Note: the PDK is modified. The flow below ran on IHP SG13G2 with a modified .lib file, in which the cells' delays, pin capacitances and power were randomly rescaled. The results are therefore not those of the original IHP SG13G2. The other PDK files (.lef, .gds, wire RC) are unchanged.

`config.mk`:
```
export PLATFORM = ihp-sg13g2
export DESIGN_NAME = analyzer_capture_sequencer
export DESIGN_NICKNAME = d
export VERILOG_FILES = /design/src/rtl/analyzer_capture_sequencer.sv
export SDC_FILE = /design/constraint.sdc
export NUM_CORES = 1
export LEC_CHECK = 0
export CAP_MARGIN = 10
export CORE_UTILIZATION = 59
export DETAILED_ROUTE_END_ITERATION = 10
export DONT_BUFFER_PORTS = 1
export HOLD_SLACK_MARGIN = 0.08
export LIB_FILES = /design/modified/sg13g2_stdcell_typ_1p20V_25C.lib
export PLACE_DENSITY = 0.77
export SETUP_SLACK_MARGIN = 0.1
export SYNTH_ARGS = -nofsm -noshare
export SYNTH_HDL_FRONTEND = slang
export SYNTH_SLANG_ARGS = --single-unit
export TNS_END_PERCENT = 50
```
`constraint.sdc`:
```
create_clock -name clk -period 3.1 [get_ports clk]
set_input_delay 0.155 -clock clk [delete_from_list [all_inputs] [get_ports clk]]
set_output_delay 0.155 -clock clk [all_outputs]
set_load 0.01 [all_outputs]
```
`src/rtl/analyzer_capture_sequencer.sv`:
```
// analyzer_capture_sequencer
//
// Sequences one trace capture into the circular sample buffer. The steps are:
//   arm -> pre-trigger fill -> wait for trigger -> post-trigger fill -> idle
// When a capture completes normally, the capture window is published on
// sampleNumber_Begin/sampleNumber_End and idle is raised for the readback FSM.
//
// Ports:
//   clk                 system clock
//   reset               asynchronous active-low reset
//   arm                 one-cycle start pulse, honoured only while idle
//   abort               one-cycle cancel pulse, honoured while busy
//   trigger             trigger-unit hit (level), sampled each clock
//   pre_count           pre-trigger sample count, latched at arm
//   post_count          post-trigger sample count (incl. trigger sample),
//                       latched at arm; 0 behaves as 1
//   sample_valid        a new sample is available this cycle
//   write_allowed       trace memory accepts a write this cycle
//   write_req           write request to trace memory (combinational)
//   writeSampleNumber   write address, zero-extended write pointer
//   idle                registered, high while the sequencer is idle
//   triggered           set when the trigger is captured, cleared at arm
//   overflow            sticky dropped-sample flag, cleared at arm
//   capture_done        one-cycle pulse on normal completion
//   sampleNumber_Begin  first sample of the captured window
//   sampleNumber_End    last sample of the captured window
//   dbg_state           current sequencer state, for observation only
//
// Write handshake: write_req is a valid and write_allowed is a ready. A sample
// is written only in a cycle where both are high. When write_req is high and
// write_allowed is low, the sample is dropped. It is not held for a later cycle.

module analyzer_capture_sequencer #(
    parameter int ADDR_W = 25
) (
    input  logic              clk,
    input  logic              reset,
    input  logic              arm,
    input  logic              abort,
    input  logic              trigger,
    input  logic [ADDR_W-1:0] pre_count,
    input  logic [ADDR_W-1:0] post_count,
    input  logic              sample_valid,
    input  logic              write_allowed,
    output logic              write_req,
    output logic [31:0]       writeSampleNumber,
    output logic              idle,
    output logic              triggered,
    output logic              overflow,
    output logic              capture_done,
    output logic [31:0]       sampleNumber_Begin,
    output logic [31:0]       sampleNumber_End,
    output logic [1:0]        dbg_state
);

    typedef enum logic [1:0] {
        ST_IDLE      = 2'd0,
        ST_PRE_FILL  = 2'd1,
        ST_WAIT_TRIG = 2'd2,
        ST_POST_FILL = 2'd3
    } state_t;

    state_t            state;
    logic [ADDR_W-1:0] wr_ptr;
    logic [ADDR_W-1:0] trig_ptr;
    logic [ADDR_W-1:0] cnt;
    logic [ADDR_W-1:0] pre_lat;
    logic [ADDR_W-1:0] post_lat;
    logic [ADDR_W-1:0] begin_r;
    logic [ADDR_W-1:0] end_r;

    logic              accept;
    logic              drop;
    logic [ADDR_W-1:0] cnt_inc;
    logic [ADDR_W-1:0] post_eff;

    assign write_req = sample_valid && (state != ST_IDLE);
    assign accept    = write_req && write_allowed;
    assign drop      = write_req && !write_allowed;
    assign cnt_inc   = cnt + ADDR_W'(1);
    // A post count of zero still captures the trigger sample itself.
    assign post_eff  = (post_lat == '0) ? ADDR_W'(1) : post_lat;

    assign writeSampleNumber  = 32'(wr_ptr);
    assign sampleNumber_Begin = 32'(begin_r);
    assign sampleNumber_End   = 32'(end_r);
    assign dbg_state          = state;

    always_ff @(posedge clk or negedge reset) begin
        if (!reset) begin
            state        <= ST_IDLE;
            wr_ptr       <= '0;
            trig_ptr     <= '0;
            cnt          <= '0;
            pre_lat      <= '0;
            post_lat     <= '0;
            begin_r      <= '0;
            end_r        <= '0;
            idle         <= 1'b1;
            triggered    <= 1'b0;
            overflow     <= 1'b0;
            capture_done <= 1'b0;
        end else begin
            capture_done <= 1'b0;

            // Pointer and overflow tracking follow the write handshake in
            // every busy state, including a cycle in which abort is seen.
            if (accept) begin
                wr_ptr <= wr_ptr + ADDR_W'(1);
            end
            if (drop) begin
                overflow <= 1'b1;
            end

            case (state)
                ST_IDLE: begin
                    if (arm) begin
                        pre_lat   <= pre_count;
                        post_lat  <= post_count;
                        cnt       <= '0;
                        triggered <= 1'b0;
                        overflow  <= 1'b0;
                        idle      <= 1'b0;
                        state     <= (pre_count == '0) ? ST_WAIT_TRIG : ST_PRE_FILL;
                    end
                end

                ST_PRE_FILL: begin
                    if (abort) begin
                        state <= ST_IDLE;
                        idle  <= 1'b1;
                    end else if (accept) begin
                        cnt <= cnt_inc;
                        if (cnt_inc == pre_lat) begin
                            state <= ST_WAIT_TRIG;
                        end
                    end
                end

                ST_WAIT_TRIG: begin
                    if (abort) begin
                        state <= ST_IDLE;
                        idle  <= 1'b1;
                    end else if (trigger) begin
                        trig_ptr  <= wr_ptr;
                        triggered <= 1'b1;
                        // A write accepted in the trigger cycle is post sample 1.
                        // If that alone fills the window, the capture finishes here.
                        if (accept && (post_eff == ADDR_W'(1))) begin
                            state        <= ST_IDLE;
                            idle         <= 1'b1;
                            capture_done <= 1'b1;
                            begin_r      <= wr_ptr - pre_lat;
                            end_r        <= wr_ptr;
                        end else begin
                            cnt   <= accept ? ADDR_W'(1) : '0;
                            state <= ST_POST_FILL;
                        end
                    end
                end

                ST_POST_FILL: begin
                    if (abort) begin
                        state <= ST_IDLE;
                        idle  <= 1'b1;
                    end else if (accept) begin
                        cnt <= cnt_inc;
                        if (cnt_inc == post_eff) begin
                            state        <= ST_IDLE;
                            idle         <= 1'b1;
                            capture_done <= 1'b1;
                            begin_r      <= trig_ptr - pre_lat;
                            end_r        <= trig_ptr + post_eff - ADDR_W'(1);
                        end
                    end
                end

                default: begin
                    state <= ST_IDLE;
                    idle  <= 1'b1;
                end
            endcase
        end
    end

endmodule

```
`ihp-sg13g2_excerpts/config.mk`:
```
# Some lines of ihp-sg13g2/config.mk
# The design's config.mk overrides what is set with ?=.
export DONT_USE_CELLS += \
sg13g2_lgcp_1 \
sg13g2_sighold \
sg13g2_slgcp_1 \
sg13g2_dfrbp_2
export IO_PLACER_V ?= Metal2
export IO_PLACER_H ?= Metal3
export MIN_ROUTING_LAYER    ?= Metal2
export MAX_ROUTING_LAYER    ?= Metal5
```
`ihp-sg13g2_excerpts/tech.lef`:
```
# Some lines of ihp-sg13g2/lef/sg13g2_tech.lef
LAYER Metal2
  TYPE ROUTING ;
  DIRECTION VERTICAL ;
  PITCH 0.48 ;
  WIDTH 0.20 ;
END Metal2
LAYER Metal3
  TYPE ROUTING ;
  DIRECTION HORIZONTAL ;
  PITCH 0.42 ;
  WIDTH 0.20 ;
END Metal3
LAYER Metal4
  TYPE ROUTING ;
  DIRECTION VERTICAL ;
  PITCH 0.48 ;
  WIDTH 0.20 ;
END Metal4
LAYER Metal5
  TYPE ROUTING ;
  DIRECTION HORIZONTAL ;
  PITCH 0.42 ;
  WIDTH 0.20 ;
END Metal5
# Some lines of ihp-sg13g2/lef/sg13g2_stdcell.lef
SITE CoreSite
  CLASS CORE ;
  SIZE 0.48 BY 3.78 ;
END CoreSite
```
`ihp-sg13g2_excerpts/setRC.tcl`:
```
# Some lines of ihp-sg13g2/setRC.tcl
# Resistance in kohm and capacitance in pF, per um of wire. Final timing uses extracted values instead.
set_layer_rc -layer Metal2 -resistance 2.53519E-03 -capacitance 1.69121E-04
set_layer_rc -layer Metal3 -resistance 1.54329E-03 -capacitance 1.82832E-04
set_layer_rc -layer Metal4 -resistance 6.31424E-04 -capacitance 1.66454E-04
set_layer_rc -layer Metal5 -resistance 6.84051E-04 -capacitance 8.57431E-05
set_wire_rc -signal -resistance 2.07259E-03 -capacitance 1.73072E-04
set_wire_rc -clock -resistance 2.48603E-03 -capacitance 1.44812E-04
```
`ihp-sg13g2_excerpts/modified/cells.lib`:
```
/* Modified .lib (not the original IHP SG13G2 values) */
/* Excerpt of the modified library that the flow read. Cells: for some kinds of gate, the type with
   the most total area after synthesis of run 1. Some cells of the worst setup path after synthesis
   of run 1 are included. Delay tables are given for some arcs of that path, cut to the rows and
   columns near its slews and loads. Of an arc's conditions, only those that set its delay on the
   path are kept. The other tables are samples, cut to their first index points. Other cells,
   attributes and tables are omitted. */
/* /design/modified/sg13g2_stdcell_typ_1p20V_25C.lib (modified) */
library (sg13g2_stdcell_typ_1p20V_25C) {
  delay_model : table_lookup;
  capacitive_load_unit (1,pf);
  leakage_power_unit : "1pW";
  time_unit : "1ns";
  voltage_unit : "1V";
  nom_voltage : 1.2;
  power_lut_template (POWER_7x7ds1) {
    variable_1 : input_transition_time;
    variable_2 : total_output_net_capacitance;
  }
  lu_table_template (TIMING_DELAY_7x7ds1) {
    variable_1 : input_net_transition;
    variable_2 : total_output_net_capacitance;
  }
  power_lut_template (passive_POWER_7x1ds1) {
    variable_1 : input_transition_time;
  }
  cell (sg13g2_a21oi_1) {
    area : 9.072;
    cell_leakage_power : 59.528;
    pin (Y) {
      direction : "output";
      function : "!((A1*A2)+B1)";
      max_capacitance : 0.3;
      timing () {
        related_pin : "A1";
        timing_sense : negative_unate;
        timing_type : combinational;
        cell_rise (TIMING_DELAY_7x7ds1) {
          index_1 ("0.0186, 0.0966, 0.174");
          index_2 ("0.001, 0.0234");
          values ( \
            "0.0534776, 0.203721", \
            "0.0828185, 0.240725", \
            "0.0988797, 0.271835" \
          );
        }
      }
    }
    pin (A1) {
      direction : "input";
      capacitance : 0.00325503;
      rise_capacitance : 0.00322479;
      fall_capacitance : 0.00328527;
    }
    pin (A2) {
      direction : "input";
      capacitance : 0.00329345;
      rise_capacitance : 0.00334349;
      fall_capacitance : 0.00324341;
    }
    pin (B1) {
      direction : "input";
      capacitance : 0.00310855;
      rise_capacitance : 0.0031847;
      fall_capacitance : 0.00303241;
    }
  }
  cell (sg13g2_and2_1) {
    area : 9.072;
    cell_leakage_power : 126.601;
    pin (X) {
      direction : "output";
      function : "(A*B)";
      max_capacitance : 0.3;
    }
    pin (A) {
      direction : "input";
      capacitance : 0.00236458;
      rise_capacitance : 0.00236626;
      fall_capacitance : 0.00236289;
    }
    pin (B) {
      direction : "input";
      capacitance : 0.00235859;
      rise_capacitance : 0.00240823;
      fall_capacitance : 0.00230895;
    }
  }
  cell (sg13g2_and3_1) {
    area : 12.7008;
    pin (X) {
      direction : "output";
      function : "(A*B*C)";
      max_capacitance : 0.3;
      timing () {
        related_pin : "C";
        timing_sense : positive_unate;
        timing_type : combinational;
        cell_rise (TIMING_DELAY_7x7ds1) {
          index_1 ("0.0186, 0.0966");
          index_2 ("0.001, 0.0234");
          values ( \
            "0.0916397, 0.158708", \
            "0.11748, 0.18513" \
          );
        }
      }
    }
    pin (A) {
      direction : "input";
      capacitance : 0.00235822;
      rise_capacitance : 0.0023516;
      fall_capacitance : 0.00236483;
    }
    pin (B) {
      direction : "input";
      capacitance : 0.0023384;
      rise_capacitance : 0.00237757;
      fall_capacitance : 0.00229923;
    }
    pin (C) {
      direction : "input";
      capacitance : 0.00234591;
      rise_capacitance : 0.00239625;
      fall_capacitance : 0.00229557;
    }
  }
  cell (sg13g2_buf_1) {
    area : 7.2576;
    cell_leakage_power : 57.3648;
    pin (X) {
      direction : "output";
      function : "A";
      max_capacitance : 0.3;
      timing () {
        related_pin : "A";
        timing_sense : positive_unate;
        timing_type : combinational;
        cell_rise (TIMING_DELAY_7x7ds1) {
          index_1 ("0.0186, 0.0966, 0.174");
          index_2 ("0.001, 0.0234, 0.039");
          values ( \
            "0.0342936, 0.0795673, 0.109635", \
            "0.0572523, 0.102967, 0.133084", \
            "0.0716137, 0.117838, 0.147897" \
          );
        }
      }
    }
    pin (A) {
      direction : "input";
      capacitance : 0.00255763;
      rise_capacitance : 0.00259078;
      fall_capacitance : 0.00252448;
    }
  }
  cell (sg13g2_dfrbpq_1) {
    area : 48.9888;
    cell_leakage_power : 566.673;
    pin (Q) {
      direction : "output";
      function : "IQ";
      max_capacitance : 0.3;
      timing () {
        related_pin : "CLK";
        timing_sense : non_unate;
        timing_type : rising_edge;
        cell_rise (TIMING_DELAY_7x7ds1) {
          index_1 ("0.0186, 0.0966");
          index_2 ("0.001, 0.0234, 0.039");
          values ( \
            "0.110982, 0.157305, 0.188059", \
            "0.137657, 0.184388, 0.215225" \
          );
        }
      }
    }
    pin (CLK) {
      direction : "input";
      capacitance : 0.00301895;
      rise_capacitance : 0.00323659;
      fall_capacitance : 0.00276504;
      internal_power () {
        rise_power (passive_POWER_7x1ds1) {
          index_1 ("0.0186, 0.0966, 0.174");
          values ( \
            "0.00784323, 0.00756895, 0.0075877" \
          );
        }
      }
    }
    pin (D) {
      direction : "input";
      capacitance : 0.00154739;
      rise_capacitance : 0.00153639;
      fall_capacitance : 0.00155839;
    }
    pin (RESET_B) {
      direction : "input";
      capacitance : 0.00554446;
      rise_capacitance : 0.00555528;
      fall_capacitance : 0.00553543;
    }
    ff (IQ,IQN) {
      clear : "RESET_B'";
      clocked_on : "CLK";
      next_state : "D";
    }
  }
  cell (sg13g2_inv_1) {
    area : 5.4432;
    cell_leakage_power : 56.0728;
    pin (Y) {
      direction : "output";
      function : "!(A)";
      max_capacitance : 0.3;
      timing () {
        related_pin : "A";
        timing_sense : negative_unate;
        timing_type : combinational;
        cell_rise (TIMING_DELAY_7x7ds1) {
          index_1 ("0.0186, 0.0966, 0.174");
          index_2 ("0.001, 0.0234");
          values ( \
            "0.01748, 0.0721624", \
            "0.0338584, 0.108272", \
            "0.0420404, 0.136876" \
          );
        }
      }
    }
    pin (A) {
      direction : "input";
      capacitance : 0.00289612;
      rise_capacitance : 0.00294839;
      fall_capacitance : 0.00284387;
    }
  }
  cell (sg13g2_mux2_1) {
    area : 18.144;
    cell_leakage_power : 160.12;
    pin (X) {
      direction : "output";
      function : "(!S*A0)+(S*A1)";
      max_capacitance : 0.3;
      timing () {
        related_pin : "A0";
        timing_sense : positive_unate;
        timing_type : combinational;
        cell_rise (TIMING_DELAY_7x7ds1) {
          index_1 ("0.0186, 0.0966");
          index_2 ("0.001, 0.0234");
          values ( \
            "0.0676534, 0.128128", \
            "0.0980647, 0.158824" \
          );
        }
      }
      internal_power () {
        related_pin : "S";
        rise_power (POWER_7x7ds1) {
          index_1 ("0.0186, 0.0966");
          index_2 ("0.001, 0.0234");
          values ( \
            "0.00835063, 0.00870078", \
            "0.0082666, 0.00859899" \
          );
        }
      }
    }
    pin (A0) {
      direction : "input";
      capacitance : 0.00241908;
      rise_capacitance : 0.00245602;
      fall_capacitance : 0.00238213;
    }
    pin (A1) {
      direction : "input";
      capacitance : 0.00250961;
      rise_capacitance : 0.0025464;
      fall_capacitance : 0.00247282;
    }
    pin (S) {
      direction : "input";
      capacitance : 0.00439377;
      rise_capacitance : 0.00443403;
      fall_capacitance : 0.00435351;
    }
  }
  cell (sg13g2_nand2_1) {
    area : 7.2576;
    cell_leakage_power : 47.9349;
    pin (Y) {
      direction : "output";
      function : "!(A*B)";
      max_capacitance : 0.3;
    }
    pin (A) {
      direction : "input";
      capacitance : 0.00274163;
      rise_capacitance : 0.00278126;
      fall_capacitance : 0.00270201;
    }
    pin (B) {
      direction : "input";
      capacitance : 0.00282921;
      rise_capacitance : 0.00294123;
      fall_capacitance : 0.00271719;
    }
  }
  cell (sg13g2_nand4_1) {
    area : 10.8864;
    pin (Y) {
      direction : "output";
      function : "!(A*B*C*D)";
      max_capacitance : 0.3;
      timing () {
        related_pin : "D";
        timing_sense : negative_unate;
        timing_type : combinational;
        cell_fall (TIMING_DELAY_7x7ds1) {
          index_1 ("0.0186, 0.0966");
          index_2 ("0.001, 0.0234, 0.039");
          values ( \
            "0.0804676, 0.253063, 0.371936", \
            "0.10553, 0.281285, 0.400508" \
          );
        }
      }
    }
    pin (A) {
      direction : "input";
      capacitance : 0.00272748;
      rise_capacitance : 0.00275735;
      fall_capacitance : 0.0026976;
    }
    pin (B) {
      direction : "input";
      capacitance : 0.00285982;
      rise_capacitance : 0.00295163;
      fall_capacitance : 0.00276801;
    }
    pin (C) {
      direction : "input";
      capacitance : 0.00287762;
      rise_capacitance : 0.0029815;
      fall_capacitance : 0.00277373;
    }
    pin (D) {
      direction : "input";
      capacitance : 0.00284937;
      rise_capacitance : 0.00296521;
      fall_capacitance : 0.00273355;
    }
  }
  cell (sg13g2_nor2_1) {
    area : 7.2576;
    cell_leakage_power : 89.5574;
    pin (Y) {
      direction : "output";
      function : "!(A+B)";
      max_capacitance : 0.3;
    }
    pin (A) {
      direction : "input";
      capacitance : 0.00307109;
      rise_capacitance : 0.0030423;
      fall_capacitance : 0.00309987;
    }
    pin (B) {
      direction : "input";
      capacitance : 0.00294825;
      rise_capacitance : 0.0030227;
      fall_capacitance : 0.00287379;
    }
  }
  cell (sg13g2_nor2b_2) {
    area : 12.7008;
    pin (Y) {
      direction : "output";
      function : "!(A+!B_N)";
      max_capacitance : 0.6;
      timing () {
        related_pin : "A";
        timing_sense : negative_unate;
        timing_type : combinational;
        cell_rise (TIMING_DELAY_7x7ds1) {
          index_1 ("0.0186, 0.0966, 0.174");
          index_2 ("0.001, 0.0468");
          values ( \
            "0.0267281, 0.145219", \
            "0.0446356, 0.175951", \
            "0.0536818, 0.205165" \
          );
        }
      }
    }
    pin (A) {
      direction : "input";
      capacitance : 0.00572837;
      rise_capacitance : 0.00588626;
      fall_capacitance : 0.00557048;
    }
    pin (B_N) {
      direction : "input";
      capacitance : 0.00270727;
      rise_capacitance : 0.00275227;
      fall_capacitance : 0.00266228;
    }
  }
  cell (sg13g2_o21ai_1) {
    area : 9.072;
    cell_leakage_power : 110.177;
    pin (Y) {
      direction : "output";
      function : "!((A1+A2)*B1)";
      max_capacitance : 0.3;
      timing () {
        related_pin : "A1";
        timing_sense : negative_unate;
        timing_type : combinational;
        cell_rise (TIMING_DELAY_7x7ds1) {
          index_1 ("0.0186, 0.0966, 0.174");
          index_2 ("0.001, 0.0234");
          values ( \
            "0.0494627, 0.165484", \
            "0.0705577, 0.189464", \
            "0.0842742, 0.209986" \
          );
        }
      }
    }
    pin (A1) {
      direction : "input";
      capacitance : 0.00380985;
      rise_capacitance : 0.00391452;
      fall_capacitance : 0.00370518;
    }
    pin (A2) {
      direction : "input";
      capacitance : 0.00377488;
      rise_capacitance : 0.00398612;
      fall_capacitance : 0.00356364;
    }
    pin (B1) {
      direction : "input";
      capacitance : 0.00362688;
      rise_capacitance : 0.00372857;
      fall_capacitance : 0.00352519;
    }
  }
  cell (sg13g2_or2_1) {
    area : 9.072;
    cell_leakage_power : 63.1923;
    pin (X) {
      direction : "output";
      function : "(A+B)";
      max_capacitance : 0.3;
      timing () {
        related_pin : "B";
        timing_sense : positive_unate;
        timing_type : combinational;
        cell_fall (TIMING_DELAY_7x7ds1) {
          index_1 ("0.0966, 0.174");
          index_2 ("0.001, 0.0234");
          values ( \
            "0.0967411, 0.150569", \
            "0.115329, 0.170399" \
          );
        }
      }
    }
    pin (A) {
      direction : "input";
      capacitance : 0.00241938;
      rise_capacitance : 0.00241011;
      fall_capacitance : 0.00242863;
    }
    pin (B) {
      direction : "input";
      capacitance : 0.00225118;
      rise_capacitance : 0.00230198;
      fall_capacitance : 0.00220036;
    }
  }
  cell (sg13g2_tielo) {
    area : 7.2576;
    cell_leakage_power : 37.6012;
    pin (L_LO) {
      direction : "output";
      function : "0";
    }
  }
  cell (sg13g2_xnor2_1) {
    area : 14.5152;
    cell_leakage_power : 146.075;
    pin (Y) {
      direction : "output";
      function : "!(A^B)";
      max_capacitance : 0.3;
      timing () {
        related_pin : "B";
        timing_sense : positive_unate;
        timing_type : combinational;
        when : "A";
        cell_fall (TIMING_DELAY_7x7ds1) {
          index_1 ("0.0186, 0.0966, 0.174");
          index_2 ("0.001, 0.0234");
          values ( \
            "0.0481997, 0.109337", \
            "0.0696519, 0.132406", \
            "0.0835812, 0.147111" \
          );
        }
      }
      internal_power () {
        related_pin : "B";
        rise_power (POWER_7x7ds1) {
          index_1 ("0.0186, 0.0966");
          index_2 ("0.001, 0.0234");
          values ( \
            "0.00652282, 0.00649571", \
            "0.00624633, 0.0063756" \
          );
        }
      }
    }
    pin (A) {
      direction : "input";
      capacitance : 0.00601532;
      rise_capacitance : 0.00605083;
      fall_capacitance : 0.0059798;
    }
    pin (B) {
      direction : "input";
      capacitance : 0.00544449;
      rise_capacitance : 0.00546728;
      fall_capacitance : 0.0054217;
    }
  }
}
```
# results with the modified .lib
# [Cells and area after synthesis of run 1, for the excerpt's cell types]
[synth_cells_by_type] cell_type="dfrbpq_1" n=181 total_area_um2=8867.0
[synth_cells_by_type] cell_type="xnor2_1" n=144 total_area_um2=2090.2
[synth_cells_by_type] cell_type="mux2_1" n=101 total_area_um2=1832.5
[synth_cells_by_type] cell_type="o21ai_1" n=137 total_area_um2=1242.9
[synth_cells_by_type] cell_type="nand2_1" n=134 total_area_um2=972.5
[synth_cells_by_type] cell_type="buf_1" n=123 total_area_um2=892.7
[synth_cells_by_type] cell_type="a21oi_1" n=91 total_area_um2=825.6
[synth_cells_by_type] cell_type="nor2_1" n=95 total_area_um2=689.5
[synth_cells_by_type] cell_type="inv_1" n=82 total_area_um2=446.3
[synth_cells_by_type] cell_type="and2_1" n=37 total_area_um2=335.7
[synth_cells_by_type] cell_type="or2_1" n=25 total_area_um2=226.8
[synth_cells_by_type] cell_type="nand4_1" n=13 total_area_um2=141.5
[synth_cells_by_type] cell_type="and3_1" n=10 total_area_um2=127.0
[synth_cells_by_type] cell_type="nor2b_2" n=1 total_area_um2=12.7
[synth_cells_by_type] cell_type="tielo" n=1 total_area_um2=7.3
[synth_cells_by_type] cell_type="other types (24)" n=439 total_area_um2=5427.2
[synth_cells_by_type] cell_type="all cells" n=1614 total_area_um2=24137.3

# [Cell delays on the worst setup path before layout of run 1]
# No wires, ideal clock.
[synth_launch] path_kind="reg-to-reg" launch_clk_at_ns=0.0000
[synth_arcs] cell_type="dfrbpq_1" arc="CLK -> Q" edge_in_out="rise -> rise" input_slew_ns=0.0000 load_pF=0.0144 cell_delay_ns=0.1322
[synth_arcs] cell_type="buf_4" arc="A -> X" edge_in_out="rise -> rise" input_slew_ns=0.0486 load_pF=0.0200 cell_delay_ns=0.0708
[synth_arcs] cell_type="nor2_2" arc="A -> Y" edge_in_out="rise -> fall" input_slew_ns=0.0264 load_pF=0.0151 cell_delay_ns=0.0385
[synth_arcs] cell_type="nor2b_2" arc="A -> Y" edge_in_out="fall -> rise" input_slew_ns=0.0306 load_pF=0.0147 cell_delay_ns=0.0656
[synth_arcs] cell_type="and2_1" arc="B -> X" edge_in_out="rise -> rise" input_slew_ns=0.0692 load_pF=0.0044 cell_delay_ns=0.0902
[synth_arcs] cell_type="buf_4" arc="A -> X" edge_in_out="rise -> rise" input_slew_ns=0.0292 load_pF=0.0324 cell_delay_ns=0.0705
[synth_arcs] cell_type="and4_1" arc="D -> X" edge_in_out="rise -> rise" input_slew_ns=0.0340 load_pF=0.0080 cell_delay_ns=0.1522
[synth_arcs] cell_type="and2_1" arc="B -> X" edge_in_out="rise -> rise" input_slew_ns=0.0515 load_pF=0.0030 cell_delay_ns=0.0802
[synth_arcs] cell_type="buf_2" arc="A -> X" edge_in_out="rise -> rise" input_slew_ns=0.0242 load_pF=0.0168 cell_delay_ns=0.0572
[synth_arcs] cell_type="and4_1" arc="D -> X" edge_in_out="rise -> rise" input_slew_ns=0.0316 load_pF=0.0080 cell_delay_ns=0.1515
[synth_arcs] cell_type="and2_1" arc="B -> X" edge_in_out="rise -> rise" input_slew_ns=0.0515 load_pF=0.0030 cell_delay_ns=0.0802
[synth_arcs] cell_type="buf_2" arc="A -> X" edge_in_out="rise -> rise" input_slew_ns=0.0251 load_pF=0.0109 cell_delay_ns=0.0513
[synth_arcs] cell_type="and3_1" arc="C -> X" edge_in_out="rise -> rise" input_slew_ns=0.0238 load_pF=0.0026 cell_delay_ns=0.0981
[synth_arcs] cell_type="buf_1" arc="A -> X" edge_in_out="rise -> rise" input_slew_ns=0.0273 load_pF=0.0108 cell_delay_ns=0.0567
[synth_arcs] cell_type="and3_1" arc="C -> X" edge_in_out="rise -> rise" input_slew_ns=0.0372 load_pF=0.0030 cell_delay_ns=0.1038
[synth_arcs] cell_type="buf_2" arc="A -> X" edge_in_out="rise -> rise" input_slew_ns=0.0295 load_pF=0.0138 cell_delay_ns=0.0559
[synth_arcs] cell_type="and4_1" arc="D -> X" edge_in_out="rise -> rise" input_slew_ns=0.0278 load_pF=0.0030 cell_delay_ns=0.1339
[synth_arcs] cell_type="buf_2" arc="A -> X" edge_in_out="rise -> rise" input_slew_ns=0.0350 load_pF=0.0115 cell_delay_ns=0.0552
[synth_arcs] cell_type="nand3_1" arc="C -> Y" edge_in_out="rise -> fall" input_slew_ns=0.0248 load_pF=0.0083 cell_delay_ns=0.1003
[synth_arcs] cell_type="nor2_1" arc="B -> Y" edge_in_out="fall -> rise" input_slew_ns=0.0961 load_pF=0.0080 cell_delay_ns=0.0899
[synth_arcs] cell_type="and2_1" arc="B -> X" edge_in_out="rise -> rise" input_slew_ns=0.0832 load_pF=0.0030 cell_delay_ns=0.0914
[synth_arcs] cell_type="buf_2" arc="A -> X" edge_in_out="rise -> rise" input_slew_ns=0.0251 load_pF=0.0144 cell_delay_ns=0.0551
[synth_arcs] cell_type="nand4_1" arc="D -> Y" edge_in_out="rise -> fall" input_slew_ns=0.0285 load_pF=0.0076 cell_delay_ns=0.1348
[synth_arcs] cell_type="or2_1" arc="B -> X" edge_in_out="fall -> fall" input_slew_ns=0.1222 load_pF=0.0054 cell_delay_ns=0.1136
[synth_arcs] cell_type="xnor2_1" arc="B -> Y" edge_in_out="fall -> fall" input_slew_ns=0.0306 load_pF=0.0016 cell_delay_ns=0.0530
[synth_path_end] arrival_ns=2.1821 required_ns=3.0154 path_slack_ns=0.8333

# results with the modified .lib
==> run metrics, run 1 <==
status=finished with violations; violated checks=hold timing, fanout limit; DRT iter0 DRCs=around 680; max-fanout violation count=1; site row count=53; Critical Path Source Type=flip-flop; Hold Vio Cnt, Final=2; CTS tree=built; CP Cell Sequence=nand4_1 -> nor3_2 -> nand2_1 -> nor3_2 -> and2_1 -> and3_2 -> nand4_1 -> xor2_1 -> xnor2_1 -> nor3_1 -> nand4_1 -> a21o_1 -> buf_2 -> buf_1 -> buf_1 -> a21oi_1 -> a22oi_1; clock latency on the worst-skew pair=around 270 ps; slowest cell on the critical path=nand4_1; Die Footprint=roughly 0.056 mm^2; most common flop cell mapped by yosys=dfrbpq_1; most frequent CP cell=nand4_1; Buf+Inv Stages, Crit Path=3; first-pass GRT wire length=roughly 73 mm; DRT antenna net count=0; CTS Buffer Depth=3; DP HPWL=37.1 mm; H-tree depth=5; Final Skew=12.4 ps; WL final=48.6 mm; Slew Limit Fails=0; Seq/Total Area, Yosys=0.367; register area=0.00887 mm^2; DRC violations left=0; multi-input combinational cell area=0.0124 mm^2; DR WL Metal4=2.26 mm; WHS=-1.60 ps; crit-path max FO=8; Worst R2R End=end_r[24]; # nets final=1,662; Final Critical Period=2800 ps; Hold Crit Class=in -> async; crit path DAT=2970 ps; Via-to-Cell Ratio=6.69; area leader, netlist=dfrbpq_1; Avg Inst Size Synth=around 15 um^2; CTS sink cnt=181; actual slew at the worst max-slew pin=476 ps; kind of critical path=reg -> reg; Setup violations, final=0; via count=10,800; RSZ-0062 raised after global routing=false; crit end category=flip-flop; highest metal used=Metal5; Crit path max-delay family=simple AND/OR/NAND/NOR gates; synthesis-to-finish area growth=3.75%; pwr/cell area=375 mW/mm^2; GRT Util Overall=0.112; crit-path max cell delay=approximately 230 ps; Yosys cell types=39; Synth Warn #=1; P_leak=778 nW; CTS buffer count=49; FILL cells=2,011; I/O Pins=160; port buffer count=0; TNS Setup=0 ps; largest net degree at the start of global routing=182; Detail Route Metal3 WL=around 22 mm; Die Wd=237 um; DRT Metal2 WL=24.3 mm; initial antenna violation count=0; CTS resizes=0; initial core utilization=0.598; well tap count=0; synthesized instance count=1,614; period utilization=0.904; top post-synthesis cells by area=dfrbpq_1 (37%), xnor2_1 (8.7%), mux2_1 (7.6%), o21ai_1 (5.1%), nand2_1 (4.0%); #FFs+latches synth=181; share of cells above drive strength 1=0.0520; Slew HR=0.810; final core utilization=0.620; Reg clk slew, reported paths=20 ps; RePlAce Congestion=0.510; Die H=237 um; WL/cell=30.1 um; r2r setup slk=300 ps; drt pass-1 iters=4; Core Box Area=0.0404 mm^2; fmax=357 MHz; vias in the first global route=10,500; Yosys top cell area share=0.367; GRT overflow=0; Antenna diodes=0; Syn Std Cell Area=0.0241 mm^2; R2R cell count=17; root buffer cell=buf_8; Worst Path Required=3260 ps; RR Startpoint=cnt[1]; Max-Cap Viols=0; worst ir drop on vdd=approximately 8100 uV
## cell type report
cell class / count / area share
clock buffers: 60 / 0.0640
inverters: 83 / 0.0185
multi-input cells: 1130 / 0.497
flip-flops and latches: 181 / 0.354
tie cells: 21 / 0.00609
repair buffers: 139 / 0.0603
## synth_stat cells (2+ instances only)
| cell | n |
|---|---|
| a21o_1 | 49 |
| a21oi_1 | 91 |
| a21oi_2 | 8 |
| a221oi_1 | 13 |
| a22oi_1 | 40 |
| and2_1 | 37 |
| and3_1 | 10 |
| and3_2 | 3 |
| and4_1 | 3 |
| buf_1 | 123 |
| buf_16 | 5 |
| buf_2 | 41 |
| buf_4 | 35 |
| buf_8 | 15 |
| dfrbpq_1 | 181 |
| inv_1 | 82 |
| mux2_1 | 101 |
| nand2_1 | 134 |
| nand2b_1 | 30 |
| nand3_1 | 35 |
| nand3b_1 | 9 |
| nand4_1 | 13 |
| nor2_1 | 95 |
| nor2_2 | 2 |
| nor2b_1 | 18 |
| nor3_1 | 49 |
| nor3_2 | 2 |
| nor4_1 | 17 |
| nor4_2 | 5 |
| o21ai_1 | 137 |
| or2_1 | 25 |
| or3_1 | 7 |
| or4_1 | 3 |
| xnor2_1 | 144 |
| xor2_1 | 48 |
## cell families after synthesis
kind of cell,synth area share
other,0.000301
DFF,0.367
muxes,0.0759
and+or+nand+nor,0.182
xor gates and xnor gates,0.115
AOI/OAI and AO/OA,0.142
buffers and inverters,0.117
## layer usage
layer | track usage | vias to the layer above
Metal5 | 0 | -
Metal4 | 0.000309 | 5
Metal1 | - | 5448
Metal3 | 0.186 | 343
Metal2 | 0.272 | 4998
## through the flow
stage / hold WS, ps / cells / cell area (um^2) / total power [mW] / setup slack [ps]
finish: -1.60 / 1614 / 25000 / 9.38 / 298
global route: 84.0 / 1614 / 25000 / 9.97 / 108
CTS: 96.3 / 1611 / 25000 / 9.33 / 373
detailed placement: 216 / 1497 / 22500 / 7.29 / 352
global placement: 214 / 1497 / 22500 / 7.18 / 467
floorplan: 202 / 1634 / 24300 / 6.64 / 833
## report_power, final
part	internal, mW	switching [mW]	total, mW
registers	2.96	0.718	3.68
clock network	1.13	0.843	1.98
logic	1.45	2.28	3.72
total	5.54	3.84	9.38
## worst reg2reg max path, stage by stage (launching register included)
cell and delay (ps):
dfrbpq_1 170, nand4_1 230, nor3_2 190, nand2_1 210, nor3_2 150, and2_1 130, and3_2 160, nand4_1 190
xor2_1 130, xnor2_1 90, nor3_1 110, nand4_1 160, a21o_1 230, buf_2 110, buf_1 100, buf_1 110
a21oi_1 140, a22oi_1 100
## placed cells by master (no fill, tap or decap), types with 25 or more instances in the layout
cell             n
buf_8           33
inv_1           82
and2_1          37
or2_1           25
xnor2_1        144
a21oi_1         91
dfrbpq_1       181
nand2_1        134
nor3_1          49
xor2_1          48
mux2_1         101
nor2_1          95
nand3_1         35
nand2b_1        30
o21ai_1        137
buf_1           83
a22oi_1         40
dlygate4sd3_1   55
a21o_1          49
## flip-flops by register name, indices dropped and copies added (netlist names), 2 cells and up
register and cells:
begin_r 25, cnt 25, end_r 25, post_lat 25
pre_lat 25, trig_ptr 25, wr_ptr 25, dbg_state 2
## timing repair
action | CTS | global route
endpoints found under the hold margin | 52 | 1
endpoints found under the setup margin | 0 | 4
setup buffers | 0 | 2
hold buffers | 54 | 1
## how the worst max path moves through the flow
| stage | from | endpoint | slack [ps] | cells after the start |
|---|---|---|---|---|
| after detailed placement | cnt[2] | end_r[17] | 350 | 17 |
| after CTS | cnt[2] | end_r[17] | 370 | 17 |
| after global placement | post_lat[4] | end_r[24] | 470 | 16 |
| after floorplan | dbg_state[0] | wr_ptr[24] | 830 | 24 |
| after global routing | cnt[2] | end_r[17] | 110 | 18 |
| final | cnt[1] | end_r[24] | 300 | 17 |
Note: power is estimated with default switching activity, not from simulation.
==> run 2: changes to the inputs <==
--- a/config.mk
+++ b/config.mk
@@ -6,12 +6,14 @@
 export NUM_CORES = 1
 export LEC_CHECK = 0
 export CAP_MARGIN = 10
-export CORE_UTILIZATION = 59
+export CELL_PAD_IN_SITES_DETAIL_PLACEMENT = 0
+export CELL_PAD_IN_SITES_GLOBAL_PLACEMENT = 1
+export CORE_UTILIZATION = 51
 export DETAILED_ROUTE_END_ITERATION = 10
 export DONT_BUFFER_PORTS = 1
 export HOLD_SLACK_MARGIN = 0.08
 export LIB_FILES = /design/modified/sg13g2_stdcell_typ_1p20V_25C.lib
-export PLACE_DENSITY = 0.77
+export PLACE_DENSITY_LB_ADDON = 0.1
 export SETUP_SLACK_MARGIN = 0.1
 export SYNTH_ARGS = -nofsm -noshare
 export SYNTH_HDL_FRONTEND = slang
# results with the modified .lib
==> run 2 against run 1 <==
- the flow finishes with violations (fanout limit)
- clock power barely moved
- largest cell class unchanged
- register-to-register slack better by 97 ps
- utilization down 8.5 points
- global-route usage shrank 0.94 points
- sequential power is essentially flat
==> run metrics, run 2 (synthesized netlist as in run 1, its figures left out) <==
status=finished with violations; violated checks=fanout limit; register area=0.00887 mm^2 (unchanged); most frequent cells in the layout=dfrbpq_1 (181), xnor2_1 (144), o21ai_1 (137); initial core utilization=0.516 (-0.0813); Slew Limit Fails=0 (unchanged); Worst Path Required=3270 ps (about the same); max-fanout violation count=1 (unchanged); largest net degree at the start of global routing=182 (unchanged); Slew HR=0.783 (-0.0269); RSZ-0062 raised after global routing=false; worst ir drop on vdd=8010 uV (-1.3%); DP HPWL=39.0 mm (+5.1%); WHS=5.28 ps (+6.88 ps); DRT iter0 DRCs=536 (-21%); via count=10,300 (-4.4%); crit path DAT=2880 ps (-90 ps); Reg clk slew, reported paths=20 ps (about the same); highest metal used=Metal4; Hold Crit Class=in -> async; DRT Metal2 WL=25.1 mm (+3.3%); period utilization=0.873 (-0.0313); DRT antenna net count=0 (unchanged); root buffer cell=buf_8; final instance area=0.0250 mm^2 (about the same); initial antenna violation count=0 (unchanged); share of cells above drive strength 1=0.0520 (-0.0000644); P_leak=1020 nW (+31%); Die H=253 um (+6.4%); drt pass-1 iters=4 (unchanged); synthesis-to-finish area growth=3.70% (about the same); well tap count=0 (unchanged); pwr/cell area=373 mW/mm^2 (-0.38%); Max-Cap Viols=0 (unchanged); R2R cell count=12 (-5); Hold Vio Cnt, Final=0 (-2); TNS Setup=0 ps (unchanged); Setup violations, final=0 (unchanged); RePlAce Congestion=0.508 (-0.39%); Worst R2R End=end_r[1]; CTS tree=built; vias in the first global route=10,600 (+1.2%); actual slew at the worst max-slew pin=543 ps (+67.4 ps); CTS Buffer Depth=3 (unchanged); first-pass GRT wire length=76.1 mm (+3.8%); WL final=50.2 mm (+3.4%); Final Critical Period=2710 ps (-96.9 ps); Die Footprint=0.0638 mm^2 (+13%); crit-path max FO=8 (unchanged); fmax=370 MHz (+3.6%); DRC violations left=0 (unchanged); CTS buffer count=49 (unchanged); Die Wd=253 um (+6.4%); placed inst area=0.0226 mm^2 (+0.23%); Pwr Total=9.34 mW (-0.43%); crit end category=flip-flop; H-tree depth=5 (unchanged); CTS resizes=0 (unchanged); site row count=57 (+7.5%); r2r setup slk=390 ps (+100 ps); CTS sink cnt=181 (unchanged); WL/cell=31.1 um (+3.2%); multi-input combinational cell area=0.0124 mm^2 (unchanged); # nets final=1,664 (+0.12%); Core Box Area=0.0467 mm^2 (+16%); Via-to-Cell Ratio=6.38 (-4.5%); port buffer count=0 (unchanged); Detail Route Metal3 WL=23.8 mm (+8.3%); GRT Util Overall=0.103 (-0.00943); Final Skew=5.94 ps (-6.44 ps); most common cell after layout, fill and taps aside=dfrbpq_1; Critical Path Source Type=flip-flop; FILL cells=2,662 (+32%); kind of critical path=reg -> reg; Antenna diodes=0 (unchanged); clock latency on the worst-skew pair=260 ps (about the same); RR Startpoint=cnt[1]; I/O Pins=160 (unchanged); DR WL Metal4=1.29 mm (-43%); GRT overflow=0 (unchanged)
## run 2: changes by cell type in the layout (fill, tap and decap cells not counted)
cell / before / now
buf_1: 83 / 88
dlygate4sd3_1: 55 / 52
## run 2: worst max path at each step
stage	to	startpoint	slack (ps)	depth (start not counted)
after floorplan	wr_ptr[24]	dbg_state[0]	830	24
after global placement	end_r[24]	post_lat[18]	470	17
after detailed placement	wr_ptr[24]	dbg_state[0]	430	16
after CTS	end_r[1]	cnt[2]	410	12
after global routing	end_r[2]	cnt[2]	190	12
final	end_r[1]	cnt[1]	390	12
## run 2: critical path: stages (launching register included)
cell      delay [ps]
dfrbpq_1         170
nand4_1          250
nor2_1           180
nand2_1          190
nor2_1           190
nand3_1          280
or3_1            160
a221oi_1         240
nand4_1          190
a21o_1           330
buf_1            180
buf_1            120
mux2_1           130
## run 2: routing by layer
layer,global-route usage,vias up
Metal4,0.00196,0
Metal5,0,-
Metal2,0.240,4743
Metal1,-,5439
Metal3,0.176,135
## run 2: metrics by stage
stage	util	instances	setup WS, ps
after floorplan	-	1634	833
after global placement	0.483	1504	469
after detailed placement	0.483	1504	427
after CTS	0.535	1616	411
after global routing	0.535	1616	187
final	0.535	1616	395
## run 2: cell type report
class,instances,area share
clock buffers,60,0.0641
inverters,83,0.0186
multi-input cells,1130,0.497
flip-flops and latches,181,0.354
tie cells,21,0.00609
repair buffers,141,0.0598
## run 2: power breakdown
| part | switching, mW | internal (mW) |
|---|---|---|
| Sequential | 0.723 | 2.96 |
| Combinational | 2.24 | 1.44 |
| Clock | 0.841 | 1.13 |
| Total | 3.80 | 5.54 |
## run 2: timing repair
action                    4_1_cts  5_1_grt
hold buffers                   52        0
hold endpoints to repair       52        0
setup buffers                   0        0
==> run 3: changes to the inputs <==
--- a/config.mk
+++ b/config.mk
@@ -8,7 +8,7 @@
 export CAP_MARGIN = 10
 export CELL_PAD_IN_SITES_DETAIL_PLACEMENT = 0
 export CELL_PAD_IN_SITES_GLOBAL_PLACEMENT = 1
-export CORE_UTILIZATION = 51
+export CORE_UTILIZATION = 46
 export DETAILED_ROUTE_END_ITERATION = 10
 export DONT_BUFFER_PORTS = 1
 export HOLD_SLACK_MARGIN = 0.08
==> constraint.sdc (replaced) <==
create_clock -name clk -period 2.4 [get_ports clk]
set_input_delay 0.12 -clock clk [delete_from_list [all_inputs] [get_ports clk]]
set_output_delay 0.12 -clock clk [all_outputs]
set_load 0.01 [all_outputs]
# results with the modified .lib
==> run 3 against run 2 <==
- the run ends with hold timing, fanout limit unresolved
- register-to-register slack got worse by 350 ps
- count of clock-buffer cells in the layout is the same
- non-clock buffer count increased by 163
- hold slack got worse by 34 ps
- sequential cell count did not move
- final area up 6.6%
- sequential share of layout area shrank 2.1 points
- via count is 7.6% higher
- final cell count rose by 10%
- clock skew increased by 0.97 ps
- critical path type unchanged
- largest cell class unchanged
==> run metrics, run 3 (synthesized netlist as in run 1, its figures left out) <==
worst slack at placement=6.98 ps (-420 ps); root buffer cell=buf_8; GRT overflow=0 (unchanged); violated checks=hold timing, fanout limit; Reg clk slew, reported paths=20 ps (about the same); period utilization=0.983 (+0.111); GR Util Metal3=0.178 (+0.00239); Slew HR=0.839 (+0.0557); most common cell after layout, fill and taps aside=buf_1; actual slew at the worst max-slew pin=404 ps (-140 ps); Hold Vio Cnt, Final=20 (+20); placed inst area=0.0235 mm^2 (+4.3%); P_leak=1160 nW (+14%); final instance area=0.0267 mm^2 (+6.6%); clock latency on the worst-skew pair=260 ps (about the same); CTS tree=built; drt pass-1 iters=4 (unchanged); max-fanout violation count=1 (unchanged); final core utilization=0.515 (-0.0204); status=finished with violations; crit-path max FO=3 (-5); grt peak-use layer=Metal2; WL/cell=30.8 um (-0.97%); Slew Limit Fails=0 (unchanged); worst ir drop on vdd=17,400 uV (+120%); Final Skew=6.91 ps (+0.972 ps); Die H=264 um (+4.6%); first-pass GRT wire length=81.8 mm (+7.5%); GR Layer Usage Metal2=0.233 (-0.00781); pwr/cell area=472 mW/mm^2 (+27%); CTS buffer count=49 (unchanged); DRC violations left=0 (unchanged); initial antenna violation count=1 (+1); crit end category=flip-flop; fmax=424 MHz (+15%); WHS=-28.8 ps (-34.1 ps); Core Box Area=0.0518 mm^2 (+11%); via count=11,100 (+7.6%); Via-to-Cell Ratio=6.22 (-2.5%); initial core utilization=0.466 (-0.0506); share of cells above drive strength 1=0.105 (+0.0526); Worst Path Required=2570 ps (-700 ps); I/O Pins=160 (unchanged); Hold Crit Class=in -> async; CTS sink cnt=181 (unchanged); synthesis-to-finish area growth=10.6%; RSZ-0062 raised after global routing=true; Critical Path Source Type=flip-flop; port buffer count=0 (unchanged); # nets final=1,827 (+9.8%); DRT iter0 DRCs=556 (+3.7%); Max-Cap Viols=0 (unchanged); kind of critical path=reg -> reg; DP HPWL=42.1 mm (+8.0%); GRT Util Overall=0.102 (-0.00114); RR Startpoint=post_lat[19]; Die Footprint=0.0697 mm^2 (+9.3%); H-tree depth=5 (unchanged); Setup violations, final=0 (unchanged); vias in the first global route=11,300 (+6.8%); DRT antenna net count=0 (unchanged); Metal4 global-route usage=0.00105 (-0.000910); Die Wd=264 um (+4.6%); largest net degree at the start of global routing=182 (unchanged); WL final=54.9 mm (+9.3%); CTS Buffer Depth=3 (unchanged); r2r setup slk=40 ps (-350 ps); Final Critical Period=2360 ps (-345 ps); post-route setup slack=40.0 ps (-355 ps); Worst R2R End=end_r[24]; crit path DAT=2530 ps (-350 ps); site row count=60 (+5.3%); well tap count=0 (unchanged); RePlAce Congestion=0.496 (-2.3%); R2R cell count=22 (+10); most frequent cells in the layout=buf_1 (200), dfrbpq_1 (173), xnor2_1 (144); Pwr Total=12.6 mW (+35%)
[run 3: cell types whose count changed in the layout (fill, tap and decap cells not counted), sizes merged]
cell         previous run  this run
antennanp               0         4
buf                   149       310
dlygate4sd3            52        54
[run 3: cell type report]
cell class	count	area [um^2]
flip-flops and latches	181	8880
inverters	83	464
diodes	4	21.8
fillers	3031	25100
multi-input cells	1130	12700
repair buffers	304	2900
tie cells	21	152
clock buffers	60	1600
[run 3: what timing repair did]
| action | 4_1_cts | 5_1_grt |
|---|---|---|
| hold endpoints to repair | 53 | 1 |
| gates resized for setup | 22 | 54 |
| endpoints found under the setup margin | 25 | 55 |
| setup buffers | 15 | 32 |
| hold buffers | 53 | 1 |
| pin swaps | 28 | 56 |
[run 3: layer usage]
layer,vias up,routed length [um]
Metal1,5768,-
Metal2,5160,27900
Metal3,171,26000
Metal4,0,1010
Metal5,-,0
[run 3: stage by stage]
step,instances,TNS (ps)
2_1_floorplan,1634,0
3_3_place_gp,1618,0
3_5_place_dp,1618,0
4_1_cts,1746,0
5_1_grt,1783,-265
6_report,1783,0
[run 3: critical path, cell delays in order, from the launching register on]
cell      delay, ps
dfrbpq_1        140
nor4_2          120
buf_2            80
and4_2          170
a221oi_1        100
buf_1            70
buf_1            40
nor2_2           50
nand2_2          60
a221oi_1        170
buf_2            80
a221oi_1        120
buf_1            70
buf_2            50
a22oi_1         110
nand2b_1         80
o21ai_1          90
a21oi_2          80
o21ai_1         100
nand4_1         130
a21o_1          150
a21o_1          120
a22oi_1          80
[run 3: power breakdown]
group          total, mW  switching (mW)  internal [mW]
Sequential          4.58           0.753           3.83
Clock               2.60            1.14           1.47
Combinational       5.41            3.31           2.10
[run 3: how the worst max path moves through the flow]
stage            startpoint          end  slack (ps)  cells past startpoint
2_1_floorplan  dbg_state[0]   wr_ptr[24]         130                     24
3_3_place_gp   dbg_state[0]  begin_r[23]          40                     17
3_5_place_dp   dbg_state[0]  begin_r[23]           7                     17
4_1_cts        post_lat[15]    end_r[24]          70                     18
5_1_grt        post_lat[18]    end_r[24]        -210                     21
6_report       post_lat[19]    end_r[24]          40                     22
